Note: the PDK is modified. The flow below ran on IHP SG13G2 with a modified .lib file, in which the cells' delays, pin capacitances and power were randomly rescaled. The results are therefore not those of the original IHP SG13G2. The other PDK files (.lef, .gds, wire RC) are unchanged.

$ cat src/rtl/credit_pkg.sv
`default_nettype none
// +----------------------------------------------------------------------------+
// | credit_pkg                                                                 |
// | Shared types and helpers for the credit-based link sender/receiver pair.   |
// | Revision: 1.0                                                              |
// +----------------------------------------------------------------------------+
package credit_pkg;

    localparam int DEFAULT_DATA_WIDTH = 8;

    typedef enum logic [1:0] {
        RESET   = 2'd0,
        WAIT_RX = 2'd1,
        ACTIVE  = 2'd2
    } sender_state_e;

    // Bits needed to hold every count from 0 up to and including max_credits.
    function automatic int credit_width(input int max_credits);
        return $clog2(max_credits + 1);
    endfunction

endpackage
`default_nettype wire

$ cat src/rtl/credit_counter.sv
`default_nettype none
// +----------------------------------------------------------------------------+
// | credit_counter                                                             |
// | Saturating credit counter with load/clear and an overflow indication.      |
// | Revision: 1.0                                                              |
// +----------------------------------------------------------------------------+
module credit_counter
    import credit_pkg::*;
#(
    parameter  int MAX_CREDITS = 4,
    localparam int CW          = credit_width(MAX_CREDITS)
) (
    input  logic          clk,
    input  logic          rst_n,
    input  logic          load,
    input  logic [CW-1:0] load_value,
    input  logic          incr,
    input  logic          decr,
    input  logic          clear,
    output logic [CW-1:0] count,
    output logic          overflow
);

    localparam logic [CW-1:0] c_max_credits      = CW'(MAX_CREDITS);
    localparam logic [CW:0]   c_max_credits_wide = (CW+1)'(MAX_CREDITS);

    logic [CW-1:0] r_count;
    logic [CW:0]   w_sum;
    logic [CW:0]   w_sat;

    // One extra bit so a return at full count is visible before saturating.
    always_comb begin
        w_sum = {1'b0, r_count} + {{CW{1'b0}}, incr} - {{CW{1'b0}}, decr};
        w_sat = (w_sum > c_max_credits_wide) ? c_max_credits_wide : w_sum;
    end

    always_ff @(posedge clk or negedge rst_n) begin
        if (!rst_n) begin
            r_count <= '0;
        end else if (clear) begin
            r_count <= '0;
        end else if (load) begin
            r_count <= load_value;
        end else begin
            r_count <= w_sat[CW-1:0];
        end
    end

    assign count    = r_count;
    assign overflow = incr & ~decr & ~clear & ~load & (r_count == c_max_credits);

endmodule
`default_nettype wire

$ cat src/rtl/credit_sender.sv
`default_nettype none
// +----------------------------------------------------------------------------+
// | credit_sender                                                              |
// | Sender side of a credit-based link: ready/valid intake, 1-cycle forward.   |
// | Revision: 1.0                                                              |
// +----------------------------------------------------------------------------+
module credit_sender
    import credit_pkg::*;
#(
    parameter  int DATA_WIDTH  = DEFAULT_DATA_WIDTH,
    parameter  int MAX_CREDITS = 4,
    localparam int CW          = credit_width(MAX_CREDITS)
) (
    input  logic                  clk,
    input  logic                  rst_n,
    output logic                  push_ready,
    input  logic                  push_valid,
    input  logic [DATA_WIDTH-1:0] push_data,
    output logic                  pop_valid,
    output logic [DATA_WIDTH-1:0] pop_data,
    input  logic                  pop_credit,
    output logic                  pop_credit_stall,
    output logic                  pop_sender_in_reset,
    input  logic                  pop_receiver_in_reset,
    input  logic [CW-1:0]         credit_initial,
    input  logic [CW-1:0]         credit_withhold,
    output logic [CW-1:0]         credit_count,
    output logic                  credit_available,
    output logic                  credit_overflow_err
);

    localparam logic [CW-1:0] c_max_credits = CW'(MAX_CREDITS);

    sender_state_e         r_state;
    sender_state_e         w_state_next;
    logic                  w_ready;
    logic                  w_stall;
    logic                  w_load;
    logic                  w_clear;
    logic                  w_incr;
    logic                  w_accept;
    logic                  w_available;
    logic                  w_ovf_pulse;
    logic [CW-1:0]         w_count;
    logic                  r_pop_valid;
    logic [DATA_WIDTH-1:0] r_pop_data;
    logic                  r_sender_in_reset;
    logic                  r_overflow_err;

    always_ff @(posedge clk or negedge rst_n) begin
        if (!rst_n) begin
            r_state <= RESET;
        end else begin
            r_state <= w_state_next;
        end
    end

    always_comb begin
        w_state_next = r_state;
        w_ready      = 1'b0;
        w_stall      = 1'b1;
        w_load       = 1'b0;
        w_clear      = 1'b0;
        case (r_state)
            RESET: begin
                w_state_next = WAIT_RX;
            end
            WAIT_RX: begin
                if (!pop_receiver_in_reset) begin
                    w_state_next = ACTIVE;
                    w_load       = 1'b1;
                end
            end
            ACTIVE: begin
                w_ready = w_available & ~pop_receiver_in_reset;
                w_stall = (w_count == c_max_credits);
                // Far side went into reset: forget all credits, they get reissued.
                if (pop_receiver_in_reset) begin
                    w_state_next = WAIT_RX;
                    w_clear      = 1'b1;
                end
            end
            default: begin
                w_state_next = RESET;
            end
        endcase
    end

    assign w_available = (w_count > credit_withhold);
    assign w_accept    = push_valid & w_ready;
    assign w_incr      = pop_credit & (r_state == ACTIVE);

    credit_counter #(
        .MAX_CREDITS (MAX_CREDITS)
    ) u_counter (
        .clk        (clk),
        .rst_n      (rst_n),
        .load       (w_load),
        .load_value (credit_initial),
        .incr       (w_incr),
        .decr       (w_accept),
        .clear      (w_clear),
        .count      (w_count),
        .overflow   (w_ovf_pulse)
    );

    always_ff @(posedge clk or negedge rst_n) begin
        if (!rst_n) begin
            r_sender_in_reset <= 1'b1;
            r_pop_valid       <= 1'b0;
            r_pop_data        <= '0;
            r_overflow_err    <= 1'b0;
        end else begin
            r_sender_in_reset <= 1'b0;
            r_pop_valid       <= w_accept;
            if (w_accept) begin
                r_pop_data <= push_data;
            end
            if (w_ovf_pulse) begin
                r_overflow_err <= 1'b1;
            end
        end
    end

    assign push_ready          = w_ready;
    assign pop_credit_stall    = w_stall;
    assign pop_valid           = r_pop_valid;
    assign pop_data            = r_pop_data;
    assign pop_sender_in_reset = r_sender_in_reset;
    assign credit_count        = w_count;
    assign credit_available    = w_available;
    assign credit_overflow_err = r_overflow_err;

endmodule
`default_nettype wire

$ cat config.mk
export PLATFORM = ihp-sg13g2
export DESIGN_NAME = credit_sender
export DESIGN_NICKNAME = d
export VERILOG_FILES = /design/src/rtl/credit_pkg.sv /design/src/rtl/credit_counter.sv /design/src/rtl/credit_sender.sv
export SDC_FILE = /design/constraint.sdc
export NUM_CORES = 1
export LEC_CHECK = 0
export BUFFER_PORTS_ARGS = -buffer_cell sg13g2_buf_4
export CAP_MARGIN = 20
export CORE_AREA = 18 18 81 84
export CTS_CLUSTER_DIAMETER = 50
export DETAILED_ROUTE_END_ITERATION = 10
export DIE_AREA = 0 0 99 102
export LIB_FILES = /design/modified/sg13g2_stdcell_typ_1p20V_25C.lib
export PLACE_DENSITY = 0.69
export SLEW_MARGIN = 20
export SYNTH_ARGS = -nofsm -noshare
export SYNTH_HDL_FRONTEND = slang
export SYNTH_SLANG_ARGS = --single-unit
$ cat constraint.sdc
create_clock -name clk -period 2 [get_ports clk]
set_input_delay 0.1 -clock clk [delete_from_list [all_inputs] [get_ports clk]]
set_output_delay 0.1 -clock clk [all_outputs]
set_load 0.01 [all_outputs]
$ cat ihp-sg13g2_excerpts/config.mk
# Excerpt of ihp-sg13g2/config.mk
# The design's config.mk overrides what is set with ?=.
export DONT_USE_CELLS += \
sg13g2_lgcp_1 \
sg13g2_sighold \
sg13g2_slgcp_1 \
sg13g2_dfrbp_2
export IO_PLACER_V ?= Metal2
export IO_PLACER_H ?= Metal3
export CORE_MARGIN ?= 17.5
export PLACE_DENSITY ?= 0.65
export MIN_ROUTING_LAYER    ?= Metal2
export MAX_ROUTING_LAYER    ?= Metal5
$ cat ihp-sg13g2_excerpts/tech.lef
# Excerpt of ihp-sg13g2/lef/sg13g2_tech.lef
LAYER Metal2
  TYPE ROUTING ;
  DIRECTION VERTICAL ;
  PITCH 0.48 ;
  WIDTH 0.20 ;
END Metal2
LAYER Metal3
  TYPE ROUTING ;
  DIRECTION HORIZONTAL ;
  PITCH 0.42 ;
  WIDTH 0.20 ;
END Metal3
LAYER Metal4
  TYPE ROUTING ;
  DIRECTION VERTICAL ;
  PITCH 0.48 ;
  WIDTH 0.20 ;
END Metal4
LAYER Metal5
  TYPE ROUTING ;
  DIRECTION HORIZONTAL ;
  PITCH 0.42 ;
  WIDTH 0.20 ;
END Metal5
# Excerpt of ihp-sg13g2/lef/sg13g2_stdcell.lef
SITE CoreSite
  CLASS CORE ;
  SIZE 0.48 BY 3.78 ;
END CoreSite
$ cat ihp-sg13g2_excerpts/setRC.tcl
# Excerpt of ihp-sg13g2/setRC.tcl
# Resistance in kohm and capacitance in pF, per um of wire. Final timing uses extracted values instead.
set_layer_rc -layer Metal2 -resistance 2.53519E-03 -capacitance 1.69121E-04
set_layer_rc -layer Metal3 -resistance 1.54329E-03 -capacitance 1.82832E-04
set_layer_rc -layer Metal4 -resistance 6.31424E-04 -capacitance 1.66454E-04
set_layer_rc -layer Metal5 -resistance 6.84051E-04 -capacitance 8.57431E-05
set_wire_rc -signal -resistance 2.07259E-03 -capacitance 1.73072E-04
set_wire_rc -clock -resistance 2.48603E-03 -capacitance 1.44812E-04
$ cat ihp-sg13g2_excerpts/modified/cells.lib
/* Modified .lib (not the original IHP SG13G2 values) */
/* Excerpt of the modified library that the flow read. It holds, for a selection of cell families,
   the type with the most instances after synthesis (run 1). Some cells of the worst setup path
   after layout (run 1) are included. Delay tables are given for some arcs of that path, cut to the
   rows and columns near its slews and loads. Where several tables fit an arc's edges, the slowest
   sets its delay; tables that set no delay on this path are left out. The other tables are samples,
   cut to their first index points. Other cells, attributes and tables are omitted. */
/* /design/modified/sg13g2_stdcell_typ_1p20V_25C.lib (modified) */
library (sg13g2_stdcell_typ_1p20V_25C) {
  delay_model : table_lookup;
  capacitive_load_unit (1,pf);
  leakage_power_unit : "1pW";
  time_unit : "1ns";
  voltage_unit : "1V";
  nom_voltage : 1.2;
  power_lut_template (POWER_7x7ds1) {
    variable_1 : input_transition_time;
    variable_2 : total_output_net_capacitance;
  }
  lu_table_template (TIMING_DELAY_7x7ds1) {
    variable_1 : input_net_transition;
    variable_2 : total_output_net_capacitance;
  }
  power_lut_template (passive_POWER_7x1ds1) {
    variable_1 : input_transition_time;
  }
  cell (sg13g2_a221oi_1) {
    area : 14.5152;
    cell_leakage_power : 94.7136;
    pin (Y) {
      direction : "output";
      function : "!((A1*A2)+(B1*B2)+C1)";
      timing () {
        related_pin : "B1";
        timing_sense : negative_unate;
        timing_type : combinational;
        when : "(A1 * !A2 * B2 * !C1)";
        cell_fall (TIMING_DELAY_7x7ds1) {
          index_1 ("0.174, 0.3294");
          index_2 ("0.001, 0.0234, 0.039");
          values ( \
            "0.130395, 0.295095, 0.386528", \
            "0.167863, 0.374833, 0.480685" \
          );
        }
      }
      internal_power () {
        related_pin : "C1";
        rise_power (POWER_7x7ds1) {
          index_1 ("0.0186, 0.0966");
          index_2 ("0.001, 0.0234, 0.039");
          values ( \
            "0.00322496, 0.00349535, 0.00349625", \
            "0.00310097, 0.00328855, 0.00331848" \
          );
        }
      }
    }
    pin (A1) {
      direction : "input";
      capacitance : 0.00278856;
    }
    pin (A2) {
      direction : "input";
      capacitance : 0.00282232;
    }
    pin (B1) {
      direction : "input";
      capacitance : 0.00274906;
    }
    pin (B2) {
      direction : "input";
      capacitance : 0.00283935;
    }
    pin (C1) {
      direction : "input";
      capacitance : 0.00268455;
    }
  }
  cell (sg13g2_and3_1) {
    area : 12.7008;
    cell_leakage_power : 107.063;
    pin (X) {
      direction : "output";
      function : "(A*B*C)";
      timing () {
        related_pin : "A";
        timing_sense : positive_unate;
        timing_type : combinational;
        cell_rise (TIMING_DELAY_7x7ds1) {
          index_1 ("0.0186, 0.0966");
          index_2 ("0.001, 0.0234");
          values ( \
            "0.0934964, 0.172128", \
            "0.126568, 0.205731" \
          );
        }
      }
    }
    pin (A) {
      direction : "input";
      capacitance : 0.00205393;
    }
    pin (B) {
      direction : "input";
      capacitance : 0.00203667;
    }
    pin (C) {
      direction : "input";
      capacitance : 0.00204321;
    }
  }
  cell (sg13g2_buf_1) {
    area : 7.2576;
    pin (X) {
      direction : "output";
      function : "A";
      timing () {
        related_pin : "A";
        timing_sense : positive_unate;
        timing_type : combinational;
        cell_rise (TIMING_DELAY_7x7ds1) {
          index_1 ("0.3294, 0.6408");
          index_2 ("0.0234, 0.039");
          values ( \
            "0.220947, 0.268343", \
            "0.271419, 0.318408" \
          );
        }
      }
    }
    pin (A) {
      direction : "input";
      capacitance : 0.00178808;
    }
  }
  cell (sg13g2_buf_4) {
    area : 14.5152;
    cell_leakage_power : 175.424;
    pin (X) {
      direction : "output";
      function : "A";
    }
    pin (A) {
      direction : "input";
      capacitance : 0.0029247;
    }
  }
  cell (sg13g2_dfrbpq_1) {
    area : 48.9888;
    cell_leakage_power : 209.312;
    pin (Q) {
      direction : "output";
      function : "IQ";
      timing () {
        related_pin : "CLK";
        timing_sense : non_unate;
        timing_type : rising_edge;
        cell_rise (TIMING_DELAY_7x7ds1) {
          index_1 ("0.0186, 0.0966");
          index_2 ("0.0234, 0.039");
          values ( \
            "0.270298, 0.323144", \
            "0.316836, 0.369823" \
          );
        }
      }
    }
    pin (CLK) {
      direction : "input";
      capacitance : 0.00202187;
      internal_power () {
        rise_power (passive_POWER_7x1ds1) {
          index_1 ("0.0186, 0.0966, 0.174");
          values ( \
            "0.00718042, 0.00692933, 0.00694648" \
          );
        }
      }
    }
    pin (D) {
      direction : "input";
      capacitance : 0.00103632;
    }
    pin (RESET_B) {
      direction : "input";
      capacitance : 0.00371326;
    }
    ff (IQ,IQN) {
      clear : "RESET_B'";
      clocked_on : "CLK";
      next_state : "D";
    }
  }
  cell (sg13g2_inv_1) {
    area : 5.4432;
    cell_leakage_power : 37.1719;
    pin (Y) {
      direction : "output";
      function : "!(A)";
      timing () {
        related_pin : "A";
        timing_sense : negative_unate;
        timing_type : combinational;
        cell_rise (TIMING_DELAY_7x7ds1) {
          index_1 ("0.0186, 0.0966, 0.174");
          index_2 ("0.001, 0.0234, 0.039");
          values ( \
            "0.0353713, 0.146023, 0.220396", \
            "0.0685134, 0.219092, 0.296428", \
            "0.08507, 0.276972, 0.363328" \
          );
        }
      }
    }
    pin (A) {
      direction : "input";
      capacitance : 0.00212191;
    }
  }
  cell (sg13g2_mux2_1) {
    area : 18.144;
    cell_leakage_power : 204.461;
    pin (X) {
      direction : "output";
      function : "(!S*A0)+(S*A1)";
      timing () {
        related_pin : "S";
        timing_sense : negative_unate;
        timing_type : combinational;
        when : "(A0 * !A1)";
        cell_fall (TIMING_DELAY_7x7ds1) {
          index_1 ("0.0966, 0.174, 0.3294");
          index_2 ("0.001, 0.0234, 0.039");
          values ( \
            "0.237349, 0.328436, 0.378459", \
            "0.266707, 0.357631, 0.40786", \
            "0.308819, 0.399873, 0.449964" \
          );
        }
      }
      internal_power () {
        related_pin : "S";
        rise_power (POWER_7x7ds1) {
          index_1 ("0.0186, 0.0966, 0.174");
          index_2 ("0.001, 0.0234, 0.039");
          values ( \
            "0.00680758, 0.00709303, 0.00711365", \
            "0.00673907, 0.00701005, 0.00705385", \
            "0.00671567, 0.00693355, 0.00697975" \
          );
        }
      }
    }
    pin (A0) {
      direction : "input";
      capacitance : 0.00250249;
    }
    pin (A1) {
      direction : "input";
      capacitance : 0.00259615;
    }
    pin (S) {
      direction : "input";
      capacitance : 0.00454528;
    }
  }
  cell (sg13g2_nand2b_1) {
    area : 9.072;
    cell_leakage_power : 65.5952;
    pin (Y) {
      direction : "output";
      function : "!(!A_N*B)";
      timing () {
        related_pin : "A_N";
        timing_sense : positive_unate;
        timing_type : combinational;
        cell_rise (TIMING_DELAY_7x7ds1) {
          index_1 ("0.0186, 0.0966, 0.174");
          index_2 ("0.001, 0.0234");
          values ( \
            "0.0557362, 0.125792", \
            "0.091422, 0.162089", \
            "0.113928, 0.185242" \
          );
        }
      }
    }
    pin (A_N) {
      direction : "input";
      capacitance : 0.00181617;
    }
    pin (B) {
      direction : "input";
      capacitance : 0.00245055;
    }
  }
  cell (sg13g2_nor2_1) {
    area : 7.2576;
    cell_leakage_power : 56.388;
    pin (Y) {
      direction : "output";
      function : "!(A+B)";
    }
    pin (A) {
      direction : "input";
      capacitance : 0.00316231;
    }
    pin (B) {
      direction : "input";
      capacitance : 0.00303582;
    }
  }
  cell (sg13g2_nor4_2) {
    area : 21.7728;
    pin (Y) {
      direction : "output";
      function : "!(A+B+C+D)";
      timing () {
        related_pin : "B";
        timing_sense : negative_unate;
        timing_type : combinational;
        cell_rise (TIMING_DELAY_7x7ds1) {
          index_1 ("0.174, 0.3294");
          index_2 ("0.001, 0.0468");
          values ( \
            "0.163112, 0.472056", \
            "0.188139, 0.516348" \
          );
        }
      }
    }
    pin (A) {
      direction : "input";
      capacitance : 0.00598924;
    }
    pin (B) {
      direction : "input";
      capacitance : 0.00594585;
    }
    pin (C) {
      direction : "input";
      capacitance : 0.00589894;
    }
    pin (D) {
      direction : "input";
      capacitance : 0.00575533;
    }
  }
  cell (sg13g2_o21ai_1) {
    area : 9.072;
    cell_leakage_power : 86.1152;
    pin (Y) {
      direction : "output";
      function : "!((A1+A2)*B1)";
      timing () {
        related_pin : "A1";
        timing_sense : negative_unate;
        timing_type : combinational;
        cell_rise (TIMING_DELAY_7x7ds1) {
          index_1 ("0.0186, 0.0966, 0.174");
          index_2 ("0.001, 0.0234");
          values ( \
            "0.0815466, 0.272825", \
            "0.116325, 0.312359", \
            "0.138938, 0.346193" \
          );
        }
      }
    }
    pin (A1) {
      direction : "input";
      capacitance : 0.00296696;
    }
    pin (A2) {
      direction : "input";
      capacitance : 0.00293973;
    }
    pin (B1) {
      direction : "input";
      capacitance : 0.00282447;
    }
  }
  cell (sg13g2_or2_1) {
    area : 9.072;
    cell_leakage_power : 73.5328;
    pin (X) {
      direction : "output";
      function : "(A+B)";
      timing () {
        related_pin : "A";
        timing_sense : positive_unate;
        timing_type : combinational;
        cell_rise (TIMING_DELAY_7x7ds1) {
          index_1 ("0.0186, 0.0966");
          index_2 ("0.001, 0.0234, 0.039");
          values ( \
            "0.0800407, 0.173724, 0.235399", \
            "0.132813, 0.22724, 0.28899" \
          );
        }
      }
    }
    pin (A) {
      direction : "input";
      capacitance : 0.00209844;
    }
    pin (B) {
      direction : "input";
      capacitance : 0.00195255;
    }
  }
  cell (sg13g2_tiehi) {
    area : 7.2576;
    cell_leakage_power : 36.001;
    pin (L_HI) {
      direction : "output";
      function : "1";
    }
  }
  cell (sg13g2_xnor2_1) {
    area : 14.5152;
    cell_leakage_power : 136.337;
    pin (Y) {
      direction : "output";
      function : "!(A^B)";
      timing () {
        related_pin : "A";
        timing_sense : non_unate;
        timing_type : combinational;
        cell_rise (TIMING_DELAY_7x7ds1) {
          index_1 ("0.0186, 0.0966, 0.174");
          index_2 ("0.001, 0.0234, 0.039");
          values ( \
            "0.0582038, 0.199464, 0.295691", \
            "0.0876734, 0.233884, 0.330501", \
            "0.105981, 0.263613, 0.361064" \
          );
        }
      }
    }
    pin (A) {
      direction : "input";
      capacitance : 0.00511583;
    }
    pin (B) {
      direction : "input";
      capacitance : 0.00463036;
    }
  }
}
The following results are with the modified .lib, not the original.
## The excerpt's cells in the synthesized netlist (run 1)

Cells by type:

| cell | count | area of all instances (um2) |
|---|---|---|
| dfrbpq_1 | 16 | 783.8 |
| mux2_1 | 8 | 145.2 |
| nor2_1 | 7 | 50.8 |
| nand2b_1 | 6 | 54.4 |
| a221oi_1 | 5 | 72.6 |
| inv_1 | 5 | 27.2 |
| and3_1 | 3 | 38.1 |
| buf_4 | 2 | 29.0 |
| o21ai_1 | 2 | 18.1 |
| or2_1 | 2 | 18.1 |
| nor4_2 | 1 | 21.8 |
| xnor2_1 | 1 | 14.5 |
| tiehi | 1 | 7.3 |
| types not in the excerpt (13) | 31 | 348.4 |
| all cells | 90 | 1629.3 |

## Slew, load and delay along the final worst setup path (run 1)

With extracted wires. A load is pins plus wire; the timer also models wire resistance, so a delay can differ from the table's value at that load.

- Path type: register to register
- Launch clock arrival: 0.1823 ns

Arc by arc:

| cell | timing arc | edge in and out | wire delay to the input (ns) | slew at the input (ns) | load capacitance (pF) | cell delay (ns) | arrival at the output (ns) |
|---|---|---|---|---|---|---|---|
| dfrbpq_1 | CLK->Q | rise->rise | 0.0000 | 0.0450 | 0.0358 | 0.3279 | 0.5102 |
| a221oi_1 | B1->Y | rise->fall | 0.0006 | 0.1836 | 0.0193 | 0.2695 | 0.7802 |
| nor4_2 | B->Y | fall->rise | 0.0001 | 0.2204 | 0.0302 | 0.3707 | 1.1510 |
| buf_1 | A->X | rise->rise | 0.0005 | 0.3416 | 0.0368 | 0.2633 | 1.4147 |
| mux2_1 | S->X | rise->fall | 0.0006 | 0.1706 | 0.0040 | 0.2777 | 1.6930 |

- Arrival: 1.6931 ns
- Data required time: 2.0391 ns
- Path slack: 0.3460 ns

The following results are with the modified .lib, not the original.
==> results of run 1 <==
## stage by stage
stage                     instance area (um2)  worst slack [ns]
after detailed placement                 2080             0.326
final                                    2120             0.346
after global routing                     2120             0.189
after global placement                   2080             0.460
after floorplan                          1630             0.558
after CTS                                2120             0.337
## synth_stat cells
library cell	n
a221oi_1	5
nand2b_1	6
a21o_1	1
inv_1	5
or4_1	1
xor2_1	1
nor2b_1	4
o21ai_1	2
xnor2_1	1
tiehi	1
a21oi_1	2
nand2_1	6
nand4_1	1
or2_1	2
nor3_1	6
buf_4	2
buf_16	1
dfrbpq_1	16
nor4_1	4
nand3_1	2
and3_1	3
or3_1	1
nor4_2	1
mux2_1	8
nor2_1	7
buf_8	1
## kinds of logic (layout without fill, tap and decap cells)
| family | Yosys count | after routing | share of synthesized area (%) |
|---|---|---|---|
| AOI/OAI and AO/OA | 10 | 10 | 7.46 |
| other | 1 | 1 | 0.445 |
| DFF | 16 | 16 | 48.1 |
| buffers and inverters | 9 | 50 | 7.68 |
| muxes | 8 | 8 | 8.91 |
| and+or+nand+nor | 44 | 44 | 25.6 |
| xor gates and xnor gates | 2 | 2 | 1.78 |
## critical path, cell delays in order, from the launching register on
cell and delay (ns):
dfrbpq_1 0.33, a221oi_1 0.27, nor4_2 0.37, buf_1 0.26
mux2_1 0.28
## power groups by stage
stage,Sequential (mW),Combinational [mW],Clock (mW)
after CTS,0.428,0.334,0.114
after floorplan,0.432,0.172,0
after global placement,0.431,0.328,0
final,0.427,0.327,0.110
after detailed placement,0.432,0.331,0
after global routing,0.439,0.365,0.126
## metal layers
metal / wire (um) / vias up / GRT usage, %
Metal5: 0 / - / 0
Metal4: 136 / 0 / 0
Metal3: 1780 / 23 / 8.77
Metal2: 1320 / 366 / 10.1
Metal1: - / 414 / -
## state kept, by name, summed over array words and instances (netlist names)
signal	cells
u_counter.count	3
credit_overflow_err	1
pop_data	8
pop_sender_in_reset	1
r_state	2
pop_valid	1
## worst paths after layout
kind / start / endpoint / slack, ns / depth (start not counted)
max in group asynchronous: rst_n / pop_data[3] / 1.41 / 3
min reg2reg: r_state[0] / r_state[0] / 0.40 / 1
min: rst_n / pop_data[2] / 0.12 / 1
max: u_counter.count[0] / pop_data[7] / 0.35 / 4
min in group clk: push_data[4] / pop_data[4] / 0.16 / 2
max reg2reg: u_counter.count[0] / pop_data[7] / 0.35 / 4
## layout make-up
cell class,count,area [um2]
multi-input cells,64,713
tie cells,1,7.26
flip-flops and latches,16,784
inverters,5,27.2
repair buffers,40,544
clock buffers,5,45.4
fillers,227,1890
==> summary.txt, run 1 <==
Status -> finished, final reports clean
Rows -> 17
Setup Fix Bufs, Post-CTS -> 0
GR Overflow Total -> 0
Synthesized instance count -> 90
Commonest non-fill, non-tap cell in the layout -> buf_4
Sink Count -> 16
NetSw -> 245 uW
Num ports -> 36
Via count -> 803
Max-cap violations -> 0
Routed wire length -> 3.24 mm
Largest net degree at the start of global routing -> 9
Sequential share of power -> 49.4%
Worst vdd ir -> 2.23 mV
Total power draw -> 864 uW
Core Box Area -> 4010 um2
Wirelength per Cell -> 24.7 um
Clock Power Share -> 12.7%
CP endpoint kind -> flip-flop
Syn_nets -> 109
Clock skew -> 0.00155 ns
Drt first pass iters -> 4
Yosys warnings -> 1
First-pass GRT wire length -> 5.13 mm
Die ar. -> 10100 um2
Drt initial violations -> 81
Placed Cells -> 126
Max-fanout violation count -> 0
Layout cell share with drive strength beyond 1 -> 31.3%
Power Density -> 407 nW/um2
Netlist cell types -> 26
CTS tree -> built
Vias in the first global route -> 823
Pint -> 619 uW
Final count of pins violating max slew -> 0
Max FO, Critical Path -> 8
Worst Setup Path Type -> reg -> reg
Tap Cells -> 0
Top cell type by total area after synthesis -> dfrbpq_1
Inserted Clock Buffers -> 5
Synth top area cells -> dfrbpq_1 (48%), mux2_1 (8.9%), a221oi_1 (4.5%), nand2b_1 (3.3%), nor3_1 (3.3%)
CTS Hold Buffers Added -> 0
Clock latency at the later pin of the worst-skew pair -> 0.18 ns
Leak -> 79.9 nW
Worst-margin pin slew -> 0.412 ns
Routed Antenna Nets -> 0
P&R area growth vs syn -> 30.2%
Post-layout min period -> 1.65 ns
DRC errors left -> 0
Yosys top cell area share -> 48.1%
Input/output buffers -> 35
Final Util -> 52.9%
Root Buffer -> buf_2
Worst hold slack -> 0.123 ns
Final Cycle Share -> 82.7%
Worst Hold Class -> in -> async
Switch share -> 28.3%
Clock-pin slew on the worst setup and hold paths -> 0.05 ns
Final setup TNS -> 0 ns
Nets -> 152
Die Height -> 102 um
# setup viols final -> 0
Initial core utilization -> 40.6%
Most frequent cells in the layout -> buf_4 (35), dfrbpq_1 (16), mux2_1 (8), nor2_1 (7)
Netlist Area Pre-Place -> 1630 um2
Dpl hpwl -> 2.71 mm
Finished Layout Cells -> 131
Max Clk Rate -> 605 MHz
GRT Total Usage -> 4.70%
Die width -> 99 um
Sequential fraction of the synthesis area -> 48.1%
Fin. Hold Viols -> 0
Syn avg cell area -> 18.1 um2
CP Data Required Time -> 2.04 ns
Diode count -> 0
Yosys reg bits -> 16
RSZ-0062 raised after global routing -> false
Arrival time worst endpoint -> 1.69 ns
Post_cts resized -> 0
Routed vias/inst -> 6.13
Comb pwr share -> 37.9%
RePlAce Congestion -> 0.518
Initial antenna violation count -> 0
Worst slew margin -> 83.6%
H-tree depth -> 2
Clock Path Buffers -> 2
Startpoint Class -> flip-flop
No activity file was read; power rests on OpenSTA's default activity.
==> run 2: changes to the inputs <==
--- a/config.mk
+++ b/config.mk
@@ -12,7 +12,7 @@
 export DETAILED_ROUTE_END_ITERATION = 10
 export DIE_AREA = 0 0 99 102
 export LIB_FILES = /design/modified/sg13g2_stdcell_typ_1p20V_25C.lib
-export PLACE_DENSITY = 0.69
+export PLACE_DENSITY = 0.71
 export SLEW_MARGIN = 20
 export SYNTH_ARGS = -nofsm -noshare
 export SYNTH_HDL_FRONTEND = slang
==> constraint.sdc (replaced) <==
create_clock -name clk -period 1.4 [get_ports clk]
set_input_delay 0.07 -clock clk [delete_from_list [all_inputs] [get_ports clk]]
set_output_delay 0.07 -clock clk [all_outputs]
set_load 0.01 [all_outputs]
The following results are with the modified .lib, not the original.
==> summary.txt, run 2 (synthesized netlist as in run 1, its figures left out) <==
Post-layout min period -> 1.41 ns (-0.243 ns)
CP endpoint kind -> flip-flop
Fin. Hold Viols -> 0 (unchanged)
Clock-pin slew on the worst setup and hold paths -> 0.06 ns (about the same)
Die Height -> 102 um (unchanged)
Metal3 WL -> 1.75 mm (-1.7%)
Clock Path Buffers -> 2 (unchanged)
Nets -> 174 (+14%)
Wirelength per Cell -> 24.7 um (+0.14%)
Routed wire length -> 3.86 mm (+19%)
Critical Path, Cell by Cell -> a221oi_1 -> buf_2 -> buf_1 -> nor4_1 -> nor3_1 -> a221oi_1 -> nor3_1
Drt initial violations -> 69 (-15%)
Slowest stage delay, CP -> 0.30 ns (-0.07 ns)
Routed Metal4 length -> 252 um (+85%)
CTS tree -> built
P&R area growth vs syn -> 44.7%
Status -> finished with violations
Via count -> 915 (+14%)
Worst Hold Class -> in -> async
Worst Setup Path Type -> reg -> reg
Placed Cells -> 137 (+8.7%)
Post-place setup slack -> -0.0837 ns (-0.410 ns)
Commonest non-fill, non-tap cell in the layout -> buf_4
Setup slack after layout -> -0.0112 ns (-0.357 ns)
RePlAce Congestion -> 0.497 (-4.2%)
Max-fanout violation count -> 0 (unchanged)
Core Box Area -> 4010 um2 (unchanged)
DRC errors left -> 0 (unchanged)
Worst vdd ir -> 4.54 mV (+100%)
Most frequent cells in the layout -> buf_4 (35), buf_1 (25), dfrbpq_1 (13), buf_2 (9), mux2_1 (8)
Final Util -> 58.8% (+5.9 points)
Rows -> 17 (unchanged)
Leak -> 72.8 nW (-8.9%)
Vias in the first global route -> 889 (+8.0%)
Kind of cell adding the most delay to the critical path -> compound AO/OA/AOI/OAI gates
Worst-margin pin slew -> 0.253 ns (-0.159 ns)
Arrival time worst endpoint -> 1.45 ns (-0.24 ns)
First element of the critical path -> u_counter.count[2]
Reg2reg start -> u_counter.count[2]
Routed vias/inst -> 5.87 (-4.3%)
Routed Antenna Nets -> 0 (unchanged)
Clock latency at the later pin of the worst-skew pair -> 0.19 ns (about the same)
GRT Total Usage -> 5.56% (+0.86 points)
Initial antenna violation count -> 0 (unchanged)
Diode count -> 0 (unchanged)
Critical-path top delay cell -> a221oi_1
Initial core utilization -> 40.6% (unchanged)
Storage cell area -> 789 um2 (+0.69%)
Metal2 wire length -> 1.85 mm (+40%)
Fillers -> 208 (-8.4%)
Failing checks -> setup timing
# setup viols final -> 2 (+2)
Final Cycle Share -> 101% (+18 points)
Finished Layout Cells -> 156 (+19%)
Worst hold slack -> 0.0950 ns (-0.0281 ns)
Max FO, Critical Path -> 8 (unchanged)
Worst slew margin -> 89.9% (+6.3 points)
Max-cap violations -> 0 (unchanged)
Root Buffer -> buf_2
Tap Cells -> 0 (unchanged)
Power Density -> 586 nW/um2 (+44%)
Max Clk Rate -> 709 MHz (+17%)
H-tree depth -> 2 (unchanged)
Worst path buffer plus inverter count -> 2 (+1)
Footprint of the multi-input gates -> 738 um2 (+3.6%)
R2R setup slack -> -0.01 ns (-0.36 ns)
Sink Count -> 16 (unchanged)
Startpoint Class -> flip-flop
Largest net degree at the start of global routing -> 9 (unchanged)
CP Data Required Time -> 1.44 ns (-0.60 ns)
Layout cell share with drive strength beyond 1 -> 34.0% (+2.7 points)
Die ar. -> 10100 um2 (unchanged)
Inserted Clock Buffers -> 5 (unchanged)
Clock skew -> 0.0125 ns (+0.0109 ns)
Num ports -> 36 (unchanged)
First-pass GRT wire length -> 6.00 mm (+17%)
Input/output buffers -> 35 (unchanged)
Cell Area, Placed -> 2160 um2 (+4.0%)
RSZ-0062 raised after global routing -> true
Die width -> 99 um (unchanged)
Drt first pass iters -> 4 (unchanged)
Max reg flops -> 8 (unchanged)
Dpl hpwl -> 2.97 mm (+9.6%)
Post-layout instance area -> 2360 um2 (+11%)
GR Overflow Total -> 0 (unchanged)
Final count of pins violating max slew -> 0 (unchanged)
==> run 2: cell types whose count changed in the layout (fill, tap and decap cells not counted), sizes merged <==
cell / change
buf: +25
==> run 2: final cells by class <==
type / instances / share of cell area, %
sequential: 16 / 33.5
multi-input combinational: 64 / 31.3
timing repair buffer: 62 / 30.9
clock buffer: 8 / 2.85
inverter: 5 / 1.15
tie: 1 / 0.308
==> run 2: repair_timing <==
| item | 4_1_cts | 5_1_grt |
|---|---|---|
| setup buffers | 5 | 6 |
| setup endpoints to repair | 8 | 11 |
| hold buffers | 0 | 0 |
| resized for setup | 5 | 6 |
| pin swaps | 0 | 7 |
==> run 2: worst register-to-register path, stage delays in order (launching register included) <==
cell and delay (ns):
dfrbpq_2 0.26, a221oi_1 0.30, buf_2 0.17, buf_1 0.09, nor4_1 0.06, nor3_1 0.13
a221oi_1 0.16, nor3_1 0.10
==> run 2: report_power, final <==
group          internal, mW  switching (mW)
registers             0.536          0.0623
logic                 0.331           0.257
clock network         0.105          0.0905
total                 0.973           0.409
==> run 2: metal layers <==
layer / up-vias / share of wire [%] / global-route usage (%)
Metal1: 462 / - / -
Metal2: 401 / 48 / 14.0
Metal4: 2 / 6.5 / 0.329
Metal5: - / 0.18 / 0
Metal3: 50 / 45 / 8.51
==> run 2: worst paths after layout <==
kind | end | cells after the start
setup / recovery | u_counter.count[1] | 7
hold / removal | u_counter.count[1] | 1
setup reg to reg | u_counter.count[1] | 7
hold reg to reg | credit_overflow_err | 1
max in group asynchronous | pop_data[0] | 2
min in group clk | pop_data[0] | 2
==> run 2: metrics by stage <==
| stage | TNS, ns | total power, mW |
|---|---|---|
| detailed placement | -0.115 | 1.13 |
| CTS | 0 | 1.35 |
| global route | -0.763 | 1.48 |
| finish | -0.0126 | 1.38 |
| floorplan | 0 | 0.865 |
| global placement | -0.0351 | 1.13 |
